This design was run with a modified .lib file in place of the original IHP SG13G2 PDK's. Gate delays, capacitances and power were changed (see the excerpt below), so these are not the results of the original IHP SG13G2. The PDK's .lef, .gds and wire RC files are unchanged.

### src/rtl/risc8_uart_pkg.sv
// risc8_uart_pkg: frame constants and the line-state encoding shared by the
// risc8 UART transmitter and receiver.
package risc8_uart_pkg;

  localparam int unsigned DATA_BITS   = 8;
  localparam int unsigned BIT_IDX_W   = $clog2(DATA_BITS);
  localparam logic        START_LEVEL = 1'b0;
  localparam logic        STOP_LEVEL  = 1'b1;
  localparam logic        IDLE_LEVEL  = 1'b1;

  typedef enum logic [1:0] {
    IDLE,
    START,
    DATA,
    STOP
  } uart_state_t;

endpackage

### src/rtl/risc8_uart_bit_timer.sv
// risc8_uart_bit_timer: loadable down-counter that ticks for one cycle at
// terminal count and then reloads itself for the next bit period.
module risc8_uart_bit_timer #(
  parameter int unsigned W = 8
) (
  input  logic         i_clk,
  input  logic         i_rst_n,
  input  logic         i_load,
  input  logic [W-1:0] i_load_val,
  input  logic         i_run,
  input  logic [W-1:0] i_reload_val,
  output logic         o_tick
);

  logic [W-1:0] r_cnt;

  always_ff @(posedge i_clk or negedge i_rst_n) begin
    if (!i_rst_n) begin
      r_cnt <= '0;
    end else if (i_load) begin
      r_cnt <= i_load_val;
    end else if (i_run) begin
      r_cnt <= (r_cnt == '0) ? i_reload_val : r_cnt - W'(1);
    end
  end

  assign o_tick = i_run && (r_cnt == '0);

endmodule

### src/rtl/risc8_uart.sv
// risc8_uart: 8N1 serial transmitter for the risc8 IO space, bit period
// baud_div+1 cycles. Define UART_RX_EN to also build the receiver.
module risc8_uart
  import risc8_uart_pkg::*;
#(
  parameter int unsigned DIV_WIDTH = 8
) (
  input  logic                 clk,
  input  logic                 reset,
  input  logic [DIV_WIDTH-1:0] baud_div,
  input  logic                 tx_strobe,
  input  logic [7:0]           tx_data,
  output logic                 tx_ready,
  output logic                 tx_out
`ifdef UART_RX_EN
  ,
  input  logic                 rx_in,
  output logic [7:0]           rx_data,
  output logic                 rx_strobe
`endif
);

  uart_state_t            r_tx_state;
  logic [DATA_BITS-1:0]   r_tx_shift;
  logic [BIT_IDX_W-1:0]   r_tx_bit;
  logic [DIV_WIDTH-1:0]   r_tx_div;
  logic                   w_tx_accept;
  logic                   w_tx_run;
  logic                   w_tx_tick;

  assign w_tx_accept = (r_tx_state == IDLE) && tx_strobe;
  assign w_tx_run    = (r_tx_state != IDLE);

  // Divisor is captured at accept so later baud_div writes only affect the next frame.
  risc8_uart_bit_timer #(.W(DIV_WIDTH)) u_tx_timer (
    .i_clk        (clk),
    .i_rst_n      (reset),
    .i_load       (w_tx_accept),
    .i_load_val   (baud_div),
    .i_run        (w_tx_run),
    .i_reload_val (r_tx_div),
    .o_tick       (w_tx_tick)
  );

  always_ff @(posedge clk or negedge reset) begin
    if (!reset) begin
      r_tx_state <= IDLE;
      r_tx_shift <= '0;
      r_tx_bit   <= '0;
      r_tx_div   <= '0;
      tx_out     <= IDLE_LEVEL;
      tx_ready   <= 1'b1;
    end else begin
      unique case (r_tx_state)
        IDLE: begin
          if (tx_strobe) begin
            r_tx_shift <= tx_data;
            r_tx_div   <= baud_div;
            r_tx_bit   <= '0;
            tx_out     <= START_LEVEL;
            tx_ready   <= 1'b0;
            r_tx_state <= START;
          end
        end
        START: begin
          if (w_tx_tick) begin
            tx_out     <= r_tx_shift[0];
            r_tx_state <= DATA;
          end
        end
        DATA: begin
          if (w_tx_tick) begin
            if (r_tx_bit == BIT_IDX_W'(DATA_BITS - 1)) begin
              tx_out     <= STOP_LEVEL;
              r_tx_state <= STOP;
            end else begin
              tx_out     <= r_tx_shift[1];
              r_tx_shift <= r_tx_shift >> 1;
              r_tx_bit   <= r_tx_bit + BIT_IDX_W'(1);
            end
          end
        end
        STOP: begin
          if (w_tx_tick) begin
            tx_out     <= IDLE_LEVEL;
            tx_ready   <= 1'b1;
            r_tx_state <= IDLE;
          end
        end
        default: r_tx_state <= IDLE;
      endcase
    end
  end

`ifdef UART_RX_EN
  localparam logic [DIV_WIDTH:0] ONE_EXT = 1;

  logic                   r_rx_meta;
  logic                   r_rx_sync;
  logic                   r_rx_prev;
  uart_state_t            r_rx_state;
  logic [DATA_BITS-1:0]   r_rx_shift;
  logic [BIT_IDX_W-1:0]   r_rx_bit;
  logic [DIV_WIDTH-1:0]   r_rx_div;
  logic [DIV_WIDTH:0]     w_rx_half;
  logic [DIV_WIDTH-1:0]   w_rx_first;
  logic                   w_rx_start;
  logic                   w_rx_run;
  logic                   w_rx_tick;

  always_ff @(posedge clk or negedge reset) begin
    if (!reset) begin
      r_rx_meta <= IDLE_LEVEL;
      r_rx_sync <= IDLE_LEVEL;
      r_rx_prev <= IDLE_LEVEL;
    end else begin
      r_rx_meta <= rx_in;
      r_rx_sync <= r_rx_meta;
      r_rx_prev <= r_rx_sync;
    end
  end

  always_comb begin
    w_rx_half  = ({1'b0, baud_div} + ONE_EXT) >> 1;
    w_rx_first = '0;
    if (w_rx_half != '0) begin
      w_rx_first = DIV_WIDTH'(w_rx_half - ONE_EXT);
    end
  end

  // A start needs a high-to-low transition, so after a framing error the
  // receiver stays idle until the line has gone high again.
  assign w_rx_start = (r_rx_state == IDLE) && r_rx_prev && !r_rx_sync;
  assign w_rx_run   = (r_rx_state != IDLE);

  risc8_uart_bit_timer #(.W(DIV_WIDTH)) u_rx_timer (
    .i_clk        (clk),
    .i_rst_n      (reset),
    .i_load       (w_rx_start),
    .i_load_val   (w_rx_first),
    .i_run        (w_rx_run),
    .i_reload_val (r_rx_div),
    .o_tick       (w_rx_tick)
  );

  always_ff @(posedge clk or negedge reset) begin
    if (!reset) begin
      r_rx_state <= IDLE;
      r_rx_shift <= '0;
      r_rx_bit   <= '0;
      r_rx_div   <= '0;
      rx_data    <= '0;
      rx_strobe  <= 1'b0;
    end else begin
      rx_strobe <= 1'b0;
      unique case (r_rx_state)
        IDLE: begin
          if (w_rx_start) begin
            r_rx_div <= baud_div;
            r_rx_bit <= '0;
            // Half period of zero: the start bit is confirmed by the edge itself.
            r_rx_state <= (w_rx_half == '0) ? DATA : START;
          end
        end
        START: begin
          if (w_rx_tick) begin
            r_rx_state <= (r_rx_sync == START_LEVEL) ? DATA : IDLE;
          end
        end
        DATA: begin
          if (w_rx_tick) begin
            r_rx_shift <= {r_rx_sync, r_rx_shift[DATA_BITS-1:1]};
            if (r_rx_bit == BIT_IDX_W'(DATA_BITS - 1)) begin
              r_rx_state <= STOP;
            end else begin
              r_rx_bit <= r_rx_bit + BIT_IDX_W'(1);
            end
          end
        end
        STOP: begin
          if (w_rx_tick) begin
            if (r_rx_sync == STOP_LEVEL) begin
              rx_data   <= r_rx_shift;
              rx_strobe <= 1'b1;
            end
            r_rx_state <= IDLE;
          end
        end
        default: r_rx_state <= IDLE;
      endcase
    end
  end
`endif

endmodule

### config.mk
export PLATFORM = ihp-sg13g2
export DESIGN_NAME = risc8_uart
export DESIGN_NICKNAME = d
export VERILOG_FILES = /design/src/rtl/risc8_uart_pkg.sv /design/src/rtl/risc8_uart_bit_timer.sv /design/src/rtl/risc8_uart.sv
export SDC_FILE = /design/constraint.sdc
export NUM_CORES = 1
export LEC_CHECK = 0
export ABC_AREA = 1
export BUFFER_PORTS_ARGS = -buffer_cell sg13g2_buf_2
export CAP_MARGIN = 20
export CORE_ASPECT_RATIO = 0.5
export CORE_MARGIN = 22
export CORE_UTILIZATION = 40
export CTS_CLUSTER_SIZE = 7
export DETAILED_ROUTE_END_ITERATION = 10
export LIB_FILES = /design/modified/sg13g2_stdcell_typ_1p20V_25C.lib
export PLACE_DENSITY = 0.62
export SLEW_MARGIN = 20
export SYNTH_ARGS = -nofsm -noshare
export SYNTH_HDL_FRONTEND = slang
export SYNTH_SLANG_ARGS = --single-unit
### constraint.sdc
create_clock -name clk -period 3.1 [get_ports clk]
set_input_delay 0.31 -clock clk [delete_from_list [all_inputs] [get_ports clk]]
set_output_delay 0.31 -clock clk [all_outputs]
set_load 0.02 [all_outputs]
### ihp-sg13g2_excerpts/config.mk
# Some lines of ihp-sg13g2/config.mk
# A value set with ?= is a default, which the design's own settings replace.
export DONT_USE_CELLS += \
sg13g2_lgcp_1 \
sg13g2_sighold \
sg13g2_slgcp_1 \
sg13g2_dfrbp_2
export IO_PLACER_V ?= Metal2
export IO_PLACER_H ?= Metal3
export MIN_ROUTING_LAYER    ?= Metal2
export MAX_ROUTING_LAYER    ?= Metal5
### ihp-sg13g2_excerpts/tech.lef
# Some lines of ihp-sg13g2/lef/sg13g2_tech.lef
LAYER Metal2
  TYPE ROUTING ;
  DIRECTION VERTICAL ;
  PITCH 0.48 ;
  WIDTH 0.20 ;
END Metal2
LAYER Metal3
  TYPE ROUTING ;
  DIRECTION HORIZONTAL ;
  PITCH 0.42 ;
  WIDTH 0.20 ;
END Metal3
LAYER Metal4
  TYPE ROUTING ;
  DIRECTION VERTICAL ;
  PITCH 0.48 ;
  WIDTH 0.20 ;
END Metal4
LAYER Metal5
  TYPE ROUTING ;
  DIRECTION HORIZONTAL ;
  PITCH 0.42 ;
  WIDTH 0.20 ;
END Metal5
# Some lines of ihp-sg13g2/lef/sg13g2_stdcell.lef
SITE CoreSite
  CLASS CORE ;
  SIZE 0.48 BY 3.78 ;
END CoreSite
### ihp-sg13g2_excerpts/setRC.tcl
# Some lines of ihp-sg13g2/setRC.tcl
# kohm/um and pF/um, for estimates until the routed wires are extracted.
set_layer_rc -layer Metal2 -resistance 2.53519E-03 -capacitance 1.69121E-04
set_layer_rc -layer Metal3 -resistance 1.54329E-03 -capacitance 1.82832E-04
set_layer_rc -layer Metal4 -resistance 6.31424E-04 -capacitance 1.66454E-04
set_layer_rc -layer Metal5 -resistance 6.84051E-04 -capacitance 8.57431E-05
set_wire_rc -signal -resistance 2.07259E-03 -capacitance 1.73072E-04
set_wire_rc -clock -resistance 2.48603E-03 -capacitance 1.44812E-04
### ihp-sg13g2_excerpts/modified/cells.lib
/* Modified .lib (not the original IHP SG13G2 values) */
/* An excerpt, not the whole library; the values are the modified ones that the flow read. Cells:
   for some kinds of gate, the type with the most total area after synthesis of run 1. It also
   covers part of the worst setup path after layout of run 1. Some of that path's arcs have their
   delay table, with only the index points near the path's slews and loads. The other tables are
   samples, cut to their first index points. Everything else is left out. */
/* /design/modified/sg13g2_stdcell_typ_1p20V_25C.lib (modified) */
library (sg13g2_stdcell_typ_1p20V_25C) {
  delay_model : table_lookup;
  capacitive_load_unit (1,pf);
  leakage_power_unit : "1pW";
  time_unit : "1ns";
  voltage_unit : "1V";
  nom_voltage : 1.2;
  power_lut_template (POWER_7x7ds1) {
    variable_1 : input_transition_time;
    variable_2 : total_output_net_capacitance;
  }
  lu_table_template (TIMING_DELAY_7x7ds1) {
    variable_1 : input_net_transition;
    variable_2 : total_output_net_capacitance;
  }
  power_lut_template (passive_POWER_7x1ds1) {
    variable_1 : input_transition_time;
  }
  cell (sg13g2_a21oi_1) {
    area : 9.072;
    cell_leakage_power : 62.9624;
    pin (Y) {
      direction : "output";
      function : "!((A1*A2)+B1)";
    }
    pin (A1) {
      direction : "input";
      capacitance : 0.00229058;
    }
    pin (A2) {
      direction : "input";
      capacitance : 0.00231761;
    }
    pin (B1) {
      direction : "input";
      capacitance : 0.0021875;
    }
  }
  cell (sg13g2_a21oi_2) {
    area : 14.5152;
    pin (Y) {
      direction : "output";
      function : "!((A1*A2)+B1)";
      timing () {
        related_pin : "A1";
        timing_sense : negative_unate;
        timing_type : combinational;
        cell_rise (TIMING_DELAY_7x7ds1) {
          index_1 ("0.174, 0.3294");
          index_2 ("0.001, 0.0468");
          values ( \
            "0.0842516, 0.249922", \
            "0.0999483, 0.299989" \
          );
        }
      }
    }
    pin (A1) {
      direction : "input";
      capacitance : 0.00441791;
    }
    pin (A2) {
      direction : "input";
      capacitance : 0.00462101;
    }
    pin (B1) {
      direction : "input";
      capacitance : 0.00428648;
    }
  }
  cell (sg13g2_buf_1) {
    area : 7.2576;
    pin (X) {
      direction : "output";
      function : "A";
      timing () {
        related_pin : "A";
        timing_sense : positive_unate;
        timing_type : combinational;
        cell_fall (TIMING_DELAY_7x7ds1) {
          index_1 ("0.0186, 0.0966");
          index_2 ("0.039, 0.0648, 0.108");
          values ( \
            "0.16419, 0.230193, 0.340568", \
            "0.203648, 0.269704, 0.380092" \
          );
        }
      }
    }
    pin (A) {
      direction : "input";
      capacitance : 0.00208232;
    }
  }
  cell (sg13g2_buf_8) {
    area : 23.5872;
    cell_leakage_power : 408.687;
    pin (X) {
      direction : "output";
      function : "A";
    }
    pin (A) {
      direction : "input";
      capacitance : 0.00788052;
    }
  }
  cell (sg13g2_dfrbpq_1) {
    area : 48.9888;
    cell_leakage_power : 495.201;
    pin (Q) {
      direction : "output";
      function : "IQ";
      timing () {
        related_pin : "CLK";
        timing_sense : non_unate;
        timing_type : rising_edge;
        cell_fall (TIMING_DELAY_7x7ds1) {
          index_1 ("0.0186, 0.0966");
          index_2 ("0.001, 0.0234, 0.039, 0.0648");
          values ( \
            "0.223713, 0.303221, 0.35341, 0.436246", \
            "0.278246, 0.357937, 0.408324, 0.491116" \
          );
        }
      }
    }
    pin (CLK) {
      direction : "input";
      capacitance : 0.00207726;
      internal_power () {
        rise_power (passive_POWER_7x1ds1) {
          index_1 ("0.0186, 0.0966, 0.174");
          values ( \
            "0.0107154, 0.0103407, 0.0103663" \
          );
        }
      }
    }
    pin (D) {
      direction : "input";
      capacitance : 0.00106471;
    }
    pin (RESET_B) {
      direction : "input";
      capacitance : 0.00381499;
    }
    ff (IQ,IQN) {
      clear : "RESET_B'";
      clocked_on : "CLK";
      next_state : "D";
    }
  }
  cell (sg13g2_inv_1) {
    area : 5.4432;
    cell_leakage_power : 43.4722;
    pin (Y) {
      direction : "output";
      function : "!(A)";
      timing () {
        related_pin : "A";
        timing_sense : negative_unate;
        timing_type : combinational;
        cell_rise (TIMING_DELAY_7x7ds1) {
          index_1 ("0.0186, 0.0966, 0.174");
          index_2 ("0.001, 0.0234");
          values ( \
            "0.0215929, 0.0891417", \
            "0.0418251, 0.133748", \
            "0.0519323, 0.169082" \
          );
        }
      }
    }
    pin (A) {
      direction : "input";
      capacitance : 0.00249468;
    }
  }
  cell (sg13g2_mux2_1) {
    area : 18.144;
    cell_leakage_power : 169.974;
    pin (X) {
      direction : "output";
      function : "(!S*A0)+(S*A1)";
      timing () {
        related_pin : "A0";
        timing_sense : positive_unate;
        timing_type : combinational;
        cell_rise (TIMING_DELAY_7x7ds1) {
          index_1 ("0.0186, 0.0966");
          index_2 ("0.001, 0.0234, 0.039");
          values ( \
            "0.0645429, 0.122237, 0.158501", \
            "0.0935559, 0.151521, 0.187865" \
          );
        }
      }
    }
    pin (A0) {
      direction : "input";
      capacitance : 0.0020298;
    }
    pin (A1) {
      direction : "input";
      capacitance : 0.00210577;
    }
    pin (S) {
      direction : "input";
      capacitance : 0.00368673;
    }
  }
  cell (sg13g2_nand2_2) {
    area : 10.8864;
    cell_leakage_power : 102.781;
    pin (Y) {
      direction : "output";
      function : "!(A*B)";
      timing () {
        related_pin : "A";
        timing_sense : negative_unate;
        timing_type : combinational;
        cell_fall (TIMING_DELAY_7x7ds1) {
          index_1 ("0.0186, 0.0966, 0.174");
          index_2 ("0.001, 0.0468");
          values ( \
            "0.0255383, 0.118208", \
            "0.0447711, 0.156294", \
            "0.0556226, 0.189376" \
          );
        }
      }
      internal_power () {
        related_pin : "B";
        rise_power (POWER_7x7ds1) {
          index_1 ("0.0186, 0.0966, 0.174");
          index_2 ("0.001, 0.0468, 0.078");
          values ( \
            "0.00341546, 0.00371069, 0.00366005", \
            "0.00316623, 0.0034676, 0.00350464", \
            "0.00340385, 0.00340069, 0.00344933" \
          );
        }
      }
    }
    pin (A) {
      direction : "input";
      capacitance : 0.00441738;
    }
    pin (B) {
      direction : "input";
      capacitance : 0.00451337;
    }
  }
  cell (sg13g2_nand2b_1) {
    area : 9.072;
    pin (Y) {
      direction : "output";
      function : "!(!A_N*B)";
      timing () {
        related_pin : "B";
        timing_sense : negative_unate;
        timing_type : combinational;
        cell_fall (TIMING_DELAY_7x7ds1) {
          index_1 ("0.0186, 0.0966");
          index_2 ("0.001, 0.0234");
          values ( \
            "0.034827, 0.121906", \
            "0.0562756, 0.154529" \
          );
        }
      }
    }
    pin (A_N) {
      direction : "input";
      capacitance : 0.00177132;
    }
    pin (B) {
      direction : "input";
      capacitance : 0.00239004;
    }
  }
  cell (sg13g2_nand3_1) {
    area : 9.072;
    pin (Y) {
      direction : "output";
      function : "!(A*B*C)";
      timing () {
        related_pin : "A";
        timing_sense : negative_unate;
        timing_type : combinational;
        cell_fall (TIMING_DELAY_7x7ds1) {
          index_1 ("0.0186, 0.0966, 0.174");
          index_2 ("0.001, 0.0234, 0.039");
          values ( \
            "0.0404152, 0.165824, 0.251442", \
            "0.063867, 0.199715, 0.28582", \
            "0.0787825, 0.232143, 0.319952" \
          );
        }
      }
    }
    pin (A) {
      direction : "input";
      capacitance : 0.00227502;
    }
    pin (B) {
      direction : "input";
      capacitance : 0.0023775;
    }
    pin (C) {
      direction : "input";
      capacitance : 0.00235354;
    }
  }
  cell (sg13g2_nor2_1) {
    area : 7.2576;
    cell_leakage_power : 59.7049;
    pin (Y) {
      direction : "output";
      function : "!(A+B)";
    }
    pin (A) {
      direction : "input";
      capacitance : 0.00294946;
    }
    pin (B) {
      direction : "input";
      capacitance : 0.00283149;
    }
  }
  cell (sg13g2_nor2_2) {
    area : 10.8864;
    pin (Y) {
      direction : "output";
      function : "!(A+B)";
      timing () {
        related_pin : "B";
        timing_sense : negative_unate;
        timing_type : combinational;
        cell_rise (TIMING_DELAY_7x7ds1) {
          index_1 ("0.0966, 0.174");
          index_2 ("0.001, 0.0234");
          values ( \
            "0.0526166, 0.135907", \
            "0.0633889, 0.164845" \
          );
        }
      }
    }
    pin (A) {
      direction : "input";
      capacitance : 0.00562922;
    }
    pin (B) {
      direction : "input";
      capacitance : 0.00543619;
    }
  }
  cell (sg13g2_o21ai_1) {
    area : 9.072;
    cell_leakage_power : 125.374;
    pin (Y) {
      direction : "output";
      function : "!((A1+A2)*B1)";
      timing () {
        related_pin : "A1";
        timing_sense : negative_unate;
        timing_type : combinational;
        cell_rise (TIMING_DELAY_7x7ds1) {
          index_1 ("0.0186, 0.0966, 0.174");
          index_2 ("0.001, 0.0234");
          values ( \
            "0.0701836, 0.234808", \
            "0.100116, 0.268834", \
            "0.119578, 0.297953" \
          );
        }
      }
      internal_power () {
        related_pin : "B1";
        rise_power (POWER_7x7ds1) {
          index_1 ("0.0186, 0.0966");
          index_2 ("0.001, 0.0234");
          values ( \
            "0.00226124, 0.00294696", \
            "0.00205646, 0.00263182" \
          );
        }
      }
    }
    pin (A1) {
      direction : "input";
      capacitance : 0.00236009;
    }
    pin (A2) {
      direction : "input";
      capacitance : 0.00233842;
    }
    pin (B1) {
      direction : "input";
      capacitance : 0.00224674;
    }
  }
  cell (sg13g2_xnor2_1) {
    area : 14.5152;
    cell_leakage_power : 171.395;
    pin (Y) {
      direction : "output";
      function : "!(A^B)";
      timing () {
        related_pin : "A";
        timing_sense : non_unate;
        timing_type : combinational;
        cell_rise (TIMING_DELAY_7x7ds1) {
          index_1 ("0.0186, 0.0966, 0.174");
          index_2 ("0.001, 0.0234");
          values ( \
            "0.0462367, 0.158453", \
            "0.0696471, 0.185796", \
            "0.0841901, 0.209412" \
          );
        }
      }
    }
    pin (A) {
      direction : "input";
      capacitance : 0.00449743;
    }
    pin (B) {
      direction : "input";
      capacitance : 0.00407065;
    }
  }
}
Results with the modified .lib:
# Word-level counts from Yosys, hierarchy flattened
# Cells that the tools add are included.
totals:
  word_cells: 56
  in_bits: 19
  ff_bits: 31
op_classes:
  muxes: 24
  n_reduce_logical: 13
  eq_ne: 10
  addsub: 2
op_table:
  columns: ["op", "n"]
  rows:
  - ["8-bit two-way mux", 6]
  - ["8-bit one-hot mux with 2 select lines", 1]
  - ["2-bit two-way mux", 5]
  - ["3-bit two-way mux", 3]
  - ["8-bit logical NOT", 1]
  - ["2-bit one-hot mux with 4 select lines", 1]
  - ["4-bit AND reduction", 2]
  - ["2-bit nonzero test", 4]
  - ["8-bit by 1-bit subtractor with 8-bit output, second input constant", 1]
  - ["2-bit by 1-bit != test with 1-bit output, second input constant", 3]
  - ["2-bit != test, second input constant", 3]
  - ["3-bit one-hot mux with 2 select lines", 1]
  - ["1-bit two-way mux", 5]
  - ["5-bit AND reduction", 1]
  - ["2-bit == test, second input constant", 2]
  - ["1-bit one-hot mux with 4 select lines", 1]
  - ["3-bit by 1-bit adder with 3-bit output, second input constant", 1]
  - ["3-bit == test, second input constant", 1]
  - ["3-bit AND reduction", 1]
  - ["2-bit by 1-bit == test with 1-bit output, second input constant", 1]
  - ["1-bit logical AND", 2]
  - ["2-bit logical NOT", 1]
  - ["1-bit one-hot mux with 2 select lines", 1]
  - ["2-bit AND reduction", 1]

# Longest topological paths before layout
# Gate-level depths: netlist of run 1.
logic_depth:
  ltp_word: 4
  depth_mapped: 10

# By module
# Synthesis of run 1 repeated with hierarchy kept, for this count alone.
unflattened:
  cells_unflattened: 204
  area_unflattened_um2: 3145.9
by_module_without_submodules:
  columns: ["mod", "area_per_inst_um2", "n_inst", "cells_each"]
  rows:
  - ["risc8_uart", 2153.7, 1, 127]
  - ["risc8_uart_bit_timer", 992.2, 1, 77]

# Worst setup path before layout of run 1
# No wires, ideal clock.
synth_timing:
  path_kind: "reg2reg"
  start: "register u_tx_timer.r_cnt[1]"
  end: "register r_tx_bit[1]"
  synth_period_minus_slack_ns: 1.291
  arrival_ns: 1.122
  stages_incl_launch_ff: 11
  slack_ns: 1.809
  cell_sequence: "dfrbpq_1 nor2_2 nand4_1 nor2b_2 nand3_1 buf_4 a21oi_2 nand2_2 buf_8 nand2_2 nand2_2"
synth_via:
  elab_chain_len: 4
synth_rtl:
  columns: ["item", "line", "source"]
  rows:
  - ["start, declared", "risc8_uart_bit_timer.sv:15", "logic [W-1:0] r_cnt;"]
  - ["start signal, assigned", "risc8_uart_bit_timer.sv:21", "r_cnt <= i_load_val;"]
  - ["start signal, assigned", "risc8_uart_bit_timer.sv:23", "r_cnt <= (r_cnt == '0) ? i_reload_val : r_cnt - W'(1);"]
  - ["8-bit logical NOT", "risc8_uart_bit_timer.sv:27", "assign o_tick = i_run && (r_cnt == '0);"]
  - ["1-bit logical AND", "risc8_uart_bit_timer.sv:27", null]
  - ["2-bit by 1-bit != test with 1-bit output (no source line)", null, null]
  - ["4-bit AND reduction (no source line)", null, null]
  - ["end signal, assigned", "risc8_uart.sv:79", "r_tx_bit <= r_tx_bit + BIT_IDX_W'(1);"]
  - ["end, declared", "risc8_uart.sv:25", "logic [BIT_IDX_W-1:0] r_tx_bit;"]
# Every way passes these cells.
# A chain may end at the register's enable or synchronous reset.

# Final worst setup path of run 1
layout_timing:
  start: "register u_tx_timer.r_cnt[0]"
  end: "register r_tx_bit[0]"
# Same word-level chain as after synthesis.

# Use of the excerpt's cells after synthesis of run 1
synth_cells_by_type:
  columns: ["cell_type", "n", "area_um2"]
  rows:
  - ["dfrbpq_1", 31, 1518.7]
  - ["nand2_2", 21, 228.6]
  - ["o21ai_1", 20, 181.4]
  - ["mux2_1", 9, 163.3]
  - ["inv_1", 25, 136.1]
  - ["nand3_1", 15, 136.1]
  - ["a21oi_1", 12, 108.9]
  - ["nor2_1", 10, 72.6]
  - ["buf_8", 3, 70.8]
  - ["nor2_2", 6, 65.3]
  - ["xnor2_1", 3, 43.5]
  - ["nand2b_1", 2, 18.1]
  - ["a21oi_2", 1, 14.5]
  - ["buf_1", 1, 7.3]
  - ["types not in the excerpt (8)", 40, 337.5]
  - ["total", 199, 3102.6]

# Worst setup path after layout of run 1, arc by arc
# Loads are pin plus wire capacitance. Wire resistance can move a delay away from a plain table lookup.
layout_launch:
  path_kind: "reg2reg"
  launch_clock_arrival_ns: 0.2489
layout_arcs:
  columns: ["cell_type", "arc", "edges", "wire_delay_in_ns", "input_transition_ns", "fanout", "load_pF", "cell_delay_ns"]
  rows:
  - ["dfrbpq_1", "CLK -> Q", "rise -> fall", 0.0000, 0.0391, 5, 0.0249, 0.3221]
  - ["nor2_2", "B -> Y", "fall -> rise", 0.0005, 0.1191, 2, 0.0077, 0.0821]
  - ["nand4_1", "A -> Y", "rise -> fall", 0.0000, 0.0656, 3, 0.0144, 0.1678]
  - ["nor2b_2", "A -> Y", "fall -> rise", 0.0001, 0.1732, 6, 0.0198, 0.1354]
  - ["nand3_1", "A -> Y", "rise -> fall", 0.0001, 0.1192, 6, 0.0266, 0.2268]
  - ["a21oi_2", "A1 -> Y", "fall -> rise", 0.0003, 0.2195, 6, 0.0230, 0.1730]
  - ["nand2_2", "A -> Y", "rise -> fall", 0.0004, 0.1343, 4, 0.0179, 0.0952]
  - ["buf_1", "A -> X", "fall -> fall", 0.0000, 0.0740, 8, 0.0454, 0.2082]
  - ["nand2_1", "A -> Y", "fall -> rise", 0.0005, 0.1670, 1, 0.0033, 0.0592]
  - ["nand2b_1", "B -> Y", "rise -> fall", 0.0000, 0.0467, 1, 0.0019, 0.0463]
layout_capture:
  arrival_ns: 1.7670
  required_ns: 3.1896
  slack_ns: 1.4226

Results with the modified .lib:
==> results of run 1 <==
==> synth_stat cells, types with 3 or more instances <==
library cell,instances
sg13g2_nor2_1,10
sg13g2_buf_8,3
sg13g2_nand4_1,4
sg13g2_mux2_1,9
sg13g2_nor2_2,6
sg13g2_nor3_1,4
sg13g2_o21ai_1,20
sg13g2_nand3_1,15
sg13g2_inv_1,25
sg13g2_xnor2_1,3
sg13g2_dfrbpq_1,31
sg13g2_a21oi_1,12
sg13g2_nand2_2,21
sg13g2_nand2_1,27
==> how the worst min path moves through the flow <==
stage	from	endpoint	slack [ns]	cells after the start
2_1_floorplan	r_tx_div[7]	r_tx_div[7]	0.34	2
3_3_place_gp	r_tx_shift[5]	r_tx_shift[5]	0.36	2
3_5_place_dp	r_tx_div[7]	r_tx_div[7]	0.36	2
4_1_cts	tx_data[7]	r_tx_shift[7]	0.23	3
5_1_grt	tx_data[7]	r_tx_shift[7]	0.22	3
6_report	tx_data[7]	r_tx_shift[7]	0.24	3
==> worst max-delay path, cell delays in order, from the launching register on <==
cell and delay [ns]:
sg13g2_dfrbpq_1 0.32, sg13g2_nor2_2 0.08, sg13g2_nand4_1 0.17, sg13g2_nor2b_2 0.14
sg13g2_nand3_1 0.23, sg13g2_a21oi_2 0.17, sg13g2_nand2_2 0.10, sg13g2_buf_1 0.21
sg13g2_nand2_1 0.06, sg13g2_nand2b_1 0.05
==> state kept, by name, summed over array words and instances, names as in the netlist <==
signal,cells
r_tx_bit,3
r_tx_div,8
r_tx_shift,8
r_tx_state,2
tx_out,1
tx_ready,1
u_tx_timer.r_cnt,8
==> logic make-up (layout without fill, tap and decap cells) <==
kind of cell / count (synthesis) / in the layout / share of synthesized area [%]
multiplexers: 9 / 9 / 5.26
flip-flops: 31 / 31 / 48.9
XOR/XNOR: 3 / 3 / 1.40
AND/OR/NAND/NOR: 92 / 92 / 26.8
AO/OA/AOI/OAI: 34 / 34 / 10.2
buffers and inverters: 30 / 67 / 7.37
==> metrics by stage <==
stage | hold slack, ns | instance area, um^2 | utilization (%) | power, W
floorplan | 0.343 | 3100 | - | 0.00118
global placement | 0.355 | 3280 | 43.6 | 0.00125
detailed placement | 0.361 | 3280 | 43.6 | 0.00125
CTS | 0.229 | 3420 | 45.4 | 0.00149
global route | 0.221 | 3420 | 45.4 | 0.00158
finish | 0.242 | 3420 | 45.4 | 0.00148
==> cells in the final DEF (no fill, tap or decap) <==
| cell | Yosys | final |
|---|---|---|
| sg13g2_nand2_2 | 21 | 21 |
| sg13g2_xnor2_1 | 3 | 3 |
| sg13g2_dfrbpq_1 | 31 | 31 |
| sg13g2_nor2_1 | 10 | 10 |
| sg13g2_nor2b_1 | 1 | 1 |
| sg13g2_inv_1 | 25 | 25 |
| sg13g2_buf_2 | 0 | 20 |
| sg13g2_o21ai_1 | 20 | 20 |
| sg13g2_nor3_1 | 4 | 4 |
| sg13g2_a21oi_1 | 12 | 12 |
| sg13g2_nand2b_1 | 2 | 2 |
| sg13g2_nand3_1 | 15 | 15 |
| sg13g2_nor2_2 | 6 | 6 |
| sg13g2_buf_4 | 1 | 9 |
| sg13g2_nand3b_1 | 1 | 1 |
| sg13g2_buf_1 | 1 | 13 |
| sg13g2_nand4_1 | 4 | 4 |
| sg13g2_a21oi_2 | 1 | 1 |
| sg13g2_mux2_1 | 9 | 9 |
| sg13g2_nor2b_2 | 1 | 1 |
| sg13g2_a21o_1 | 1 | 1 |
| sg13g2_nand2_1 | 27 | 27 |
==> routing by layer <==
metal   global-route usage, %  up-vias  share of wire [%]
Metal5                      0        -                  0
Metal4                      0        0               0.82
Metal3                   6.95        8                 45
Metal2                   11.0      623                 54
Metal1                      -      753                  -
==> area by class of cell <==
type	count	area share (%)
clock buffers	10	4.04
flip-flops and latches	31	44.5
inverters	25	3.98
multi-input cells	138	39.7
repair buffers	32	7.86
==> power breakdown <==
part	internal (W)	switching, W
combinational	0.000215	0.000202
clock	0.000155	0.0000807
sequential	0.000762	0.0000638
total	0.00113	0.000347
==> flow_metrics.py, run 1 <==
metrics = {
    "critical_path": {
        "timing.rr.start": "u_tx_timer.r_cnt[0]",
        "critical_path.startpoint_type": "flop",
        "worstSetupStartpoint": "u_tx_timer.r_cnt[0]",
        "capture_point_of_the_critical_path": "r_tx_bit[0]",
        "path_max_fanout": 8,
        "crit_arrival_ns": 1.77,
        "worstSetupPathType": "flop to flop",
        "worst-r2r-setup-slack_ns": 1.42,
        "reg2reg_depth": 9,
        "regToRegEndpoint": "r_tx_bit[0]",
        "required_ns": 3.19,
        "worstSetupEndpointType": "flop",
    },
    "sta": {
        "worst_slack_ns": 1.42,
        "setup_repair_after_global_routing_missed_its_margin": "false",
        "max_slew_margin_pct": 91.1,
        "final_min_period_over_clock_period_pct": 54.1,
        "clock.fmax_mhz": 596,
        "report.final.setup_viol": 0,
        "final_count_of_pins_violating_max_slew": 0,
        "transition_time_at_the_pin_with_the_least_slew_margin_ns": 0.223,
        "worst_clock_skew_ns": 0.00474,
        "hold_violations": 0,
        "layout_min_cycle_time_ns": 1.68,
        "drv_fanout": 0,
        "setup_tns_ns": 0,
    },
    "grt": {
        "antenna_violations_before_repair": 0,
        "largest_net_degree_at_the_start_of_global_routing": 9,
        "globalRoute.totalOverflow": 0,
        "grt_pass1_wl_um": 8770,
        "first_global_vias": 1488,
        "globalRouteTotalUtil_pct": 4.35,
    },
    "placement": {
        "placement.io_buffers": 20,
        "place_inst": 226,
        "post-dp-hpwl_um": 3870,
        "place_ws_ns": 1.45,
        "gpl.final_weighted_congestion": 0.485,
    },
    "die": {
        "top_ports": 21,
        "dieArea_um2": 17900,
        "floorplan.die.height_um": 106,
        "core.rowCount": 16,
        "taps": 0,
        "start_util_pct": 41.3,
        "coreArea_um2": 7520,
        "fp.dieW_um": 169,
    },
    "clock_tree": {
        "clkLatencyLatePin_ns": 0.25,
        "post-cts-setup-buffers": 0,
        "clock_slew_at_the_register_clock_pins_of_the_worst_setup_and_hold_paths_ns": 0.04,
        "clock_tree_from_tritoncts": "done",
        "h-tree-depth": 3,
        "cts_repair_resize_count": 0,
        "cts_hold_buffers": 0,
        "cts_buffers": 9,
        "cts.root.buffer_cell": "sg13g2_buf_4",
        "clock_path_buffers": 2,
        "cts.sink_count": 31,
    },
    "route": {
        "detail_route.first_pass.iterations": 4,
        "avgRoutedWirePerCell_um": 21.3,
        "detail_route.wirelength.metal2_um": 2730,
        "first_iter_violations": 85,
        "drt-total-wl_um": 5030,
        "routed-wl-metal4_um": 41,
        "metal3_length_um": 2260,
        "dr_total_vias": 1384,
        "route.antenna.remaining_nets": 0,
        "drc": 0,
        "detail_route.vias_per_cell": 5.86,
    },
    "final_layout": {
        "multiInputGateArea_um2": 1360,
        "post_route_cells_drive_above_1_share_pct": 24.6,
        "fin_cells": 236,
        "nFillCells": 471,
        "fin_nets": 256,
        "area.growth.synth_to_final_pct": 10.1,
        "seq_area_um2": 1520,
        "insertedDiodeCount": 0,
    },
    "yosys": {
        "syn_inst": 199,
        "synth.net_count": 218,
        "yosysTopAreaCell": "sg13g2_dfrbpq_1",
        "synth_top_area_share_pct": 48.9,
        "synth_cell_types": 22,
        "ys.flop_type": "sg13g2_dfrbpq_1",
        "yosysSeqAreaShare_pct": 48.9,
        "synth_seq_cells": 31,
        "post_synth.cell_area_avg_um2": 15.6,
        "yosys_warnings": 1,
        "synth_area_leaders": "sg13g2_dfrbpq_1 49%, sg13g2_nand2_2 7.4%, sg13g2_nand2_1 6.3%",
        "synthesis.area_um2": 3100,
    },
    "pwr": {
        "max-vdd-ir-drop_mv": 8.27,
        "pwr_density_cell_nw_per_um2": 433,
        "power_leakage_nw": 152,
    },
    "job": {
        "number_of_maximum_capacitance_constraint_violations": 0,
    },
    "hold_path": {
        "timing.hold.worst.class": "input port to flop",
    },
    "status": {
        "outcome": "completed",
    },
}
Power figures use the tool's default switching activity.
==> run 2, diff against run 1 <==
- ABC_AREA: 1 -> 0
- CORE_ASPECT_RATIO: 0.5 -> not set
- PLACE_DENSITY: 0.62 -> 0.65
- clock period: 3.1 -> 1.4 ns (I/O delays scaled with it)
Results with the modified .lib:
==> run 2 against run 1 <==
  * First-iteration DRC count increased by 32%
  * Final cell count down 15%
  * Synthesized area is 6.4% lower
  * Register-to-register slack lost 1.3 ns
  * Largest cell class unchanged
  * Largest power group unchanged
  * Highest routed layer unchanged
==> flow_metrics.py, run 2 <==
metrics = {
    "status": {
        "outcome": "completed",
    },
    "critical_path": {
        "path_max_fanout": 6,
        "critical-path-top-cell-by-count": "sg13g2_or3_1",
        "required_ns": 1.49,
        "timing.critical_path.slowest_stage_cell": "sg13g2_dfrbpq_1",
        "crit_arrival_ns": 1.34,
        "regToRegEndpoint": "u_tx_timer.r_cnt[6]",
        "critical_path.startpoint_type": "flop",
        "worst-r2r-setup-slack_ns": 0.15,
        "worstSetupPathType": "flop to flop",
        "timing.rr.start": "u_tx_timer.r_cnt[0]",
        "reg2reg_depth": 4,
        "worstPathCellList": "or3_1, or4_1, or3_1, nand3_1",
        "critical-path-max-stage-delay_ns": 0.33,
        "worstSetupEndpointType": "flop",
    },
    "hold_path": {
        "timing.hold.worst.start": "tx_data[7]",
        "hold_path_depth": 3,
        "timing.hold.worst.class": "input port to flop",
        "holdPathEnd": "r_tx_shift[7]",
    },
    "yosys": {
        "synth.net_count": 182,
        "synth_area_leaders": "sg13g2_dfrbpq_1 52%, sg13g2_mux2_1 12%, sg13g2_o21ai_1 6.6%",
        "yosysSeqAreaShare_pct": 52.3,
        "synth_most_common_cell": "sg13g2_dfrbpq_1",
        "yosys_warnings": 1,
        "synth_top_area_share_pct": 52.3,
        "synthesis.area_um2": 2900,
        "ys.flop_type": "sg13g2_dfrbpq_1",
        "post_synth.cell_area_avg_um2": 17.8,
        "syn_inst": 163,
        "synth_cell_types": 27,
        "synth_top_cells_by_count": "31 x sg13g2_dfrbpq_1, 21 x sg13g2_o21ai_1, 19 x sg13g2_mux2_1",
        "synth_seq_cells": 31,
        "yosysTopAreaCell": "sg13g2_dfrbpq_1",
    },
    "pwr": {
        "power_leakage_nw": 144,
        "pwr_density_cell_nw_per_um2": 963,
        "max-vdd-ir-drop_mv": 6.85,
    },
    "final_layout": {
        "insertedDiodeCount": 0,
        "largest_registers": "r_tx_div x8, r_tx_shift x8, u_tx_timer.r_cnt x8",
        "layout.core_utilization_pct": 46.3,
        "fin_nets": 220,
        "nFillCells": 422,
        "layout.cells.most_common": "sg13g2_dfrbpq_1",
        "area.growth.synth_to_final_pct": 12.5,
        "mostFrequentLayoutCells": "30 x sg13g2_dfrbpq_1, 21 x sg13g2_o21ai_1, 21 x sg13g2_buf_2, 19 x sg13g2_mux2_1, 15 x sg13g2_nand2_1",
        "post_route_cells_drive_above_1_share_pct": 19.5,
    },
    "sta": {
        "drv_fanout": 0,
        "setup_tns_ns": 0,
        "worst_slack_ns": 0.150,
        "report.final.setup_viol": 0,
        "worst_clock_skew_ns": 0.00542,
        "clock.fmax_mhz": 800,
        "max_slew_margin_pct": 90.5,
        "transition_time_at_the_pin_with_the_least_slew_margin_ns": 0.239,
        "finalHoldWorstSlack_ns": 0.0682,
        "layout_min_cycle_time_ns": 1.25,
        "hold_violations": 0,
        "final_count_of_pins_violating_max_slew": 0,
        "setup_repair_after_global_routing_missed_its_margin": "false",
        "final_min_period_over_clock_period_pct": 89.3,
    },
    "grt": {
        "first_global_vias": 1354,
        "globalRoute.totalOverflow": 0,
        "grt_pass1_wl_um": 8140,
        "antenna_violations_before_repair": 0,
        "largest_net_degree_at_the_start_of_global_routing": 9,
        "globalRouteTotalUtil_pct": 4.55,
    },
    "clock_tree": {
        "clock_slew_at_the_register_clock_pins_of_the_worst_setup_and_hold_paths_ns": 0.04,
        "clkLatencyLatePin_ns": 0.26,
        "clock_path_buffers": 2,
        "cts_buffers": 9,
        "h-tree-depth": 3,
        "cts_repair_resize_count": 0,
        "cts_hold_buffers": 0,
        "post-cts-setup-buffers": 0,
        "cts.sink_count": 31,
        "clock_tree_from_tritoncts": "done",
        "cts.root.buffer_cell": "sg13g2_buf_4",
    },
    "die": {
        "top_ports": 21,
        "start_util_pct": 41.1,
        "floorplan.die.height_um": 129,
        "core.rowCount": 22,
        "fp.dieW_um": 129,
        "taps": 0,
        "coreArea_um2": 7070,
        "dieArea_um2": 16700,
    },
    "route": {
        "detail_route.first_pass.iterations": 4,
        "dr_total_vias": 1290,
        "avgRoutedWirePerCell_um": 25.5,
        "drc": 0,
        "drt-total-wl_um": 5100,
        "detail_route.vias_per_cell": 6.45,
        "first_iter_violations": 112,
        "route.antenna.remaining_nets": 0,
    },
    "placement": {
        "place_ws_ns": 0.0937,
        "gpl.final_weighted_congestion": 0.490,
        "placement.io_buffers": 20,
        "post-dp-hpwl_um": 3870,
    },
    "job": {
        "number_of_maximum_capacitance_constraint_violations": 0,
    },
}
==> run 2: cell types whose count changed in the layout (fill, tap and decap cells not counted), moves of 7 or more <==
| cell | before | now |
|---|---|---|
| sg13g2_nand2_2 | 21 | 0 |
| sg13g2_inv_1 | 25 | 11 |
| sg13g2_nand2_1 | 27 | 15 |
| sg13g2_mux2_1 | 9 | 19 |
| sg13g2_a21oi_1 | 12 | 5 |
==> run 2: where the power goes <==
| group | switching, W | internal (W) |
|---|---|---|
| clock network | 0.000181 | 0.000343 |
| logic | 0.000292 | 0.000410 |
| registers | 0.000205 | 0.00172 |
| total | 0.000678 | 0.00247 |
==> run 2: cell families (layout without fill, tap and decap cells) <==
family | count (synthesis) | count (layout) | share of synthesized area, %
flip-flops | 31 | 31 | 52.3
buffers and inverters | 17 | 54 | 4.19
XOR/XNOR | 2 | 2 | 0.999
AO/OA/AOI/OAI | 30 | 30 | 9.68
multiplexers | 20 | 20 | 12.6
AND/OR/NAND/NOR | 63 | 63 | 20.3
==> run 2: area by class of cell <==
type	count	area, um^2	share of cell area, %
timing repair buffer	33	285	8.72
multi-input combinational	115	1260	38.7
sequential	31	1520	46.5
inverter	11	59.9	1.83
clock buffer	10	138	4.22
==> run 2: worst max-delay path by stage <==
| stage | end | start |
|---|---|---|
| 2_1_floorplan | u_tx_timer.r_cnt[6] | u_tx_timer.r_cnt[0] |
| 3_3_place_gp | r_tx_shift[3] | r_tx_state[1] |
| 3_5_place_dp | r_tx_shift[6] | r_tx_state[1] |
| 4_1_cts | r_tx_shift[6] | r_tx_state[1] |
| 5_1_grt | r_tx_shift[6] | r_tx_state[0] |
| 6_report | u_tx_timer.r_cnt[6] | u_tx_timer.r_cnt[0] |
==> run 2: stage by stage <==
stage               instance area (um^2)  cells  total power [W]
floorplan                           2900    163          0.00241
finish                              3270    200          0.00315
global route                        3270    200          0.00331
global placement                    3130    190          0.00258
CTS                                 3260    200          0.00316
detailed placement                  3130    190          0.00263
==> run 2: routing by layer <==
metal   wire, um  part of all wire (%)  global-route usage [%]  up-vias
Metal3      2290                    45                    7.31       20
Metal5         0                     0                       0        -
Metal4        87                   1.7                       0        0
Metal1         -                     -                       -      668
Metal2      2720                    53                    11.4      602
==> run 2: critical path: cells and delay by family (launching register included) <==
| kind | cells | cell delay (ns) |
|---|---|---|
| DFF | 1 | 0.33 |
| and+or+nand+nor | 4 | 0.75 |
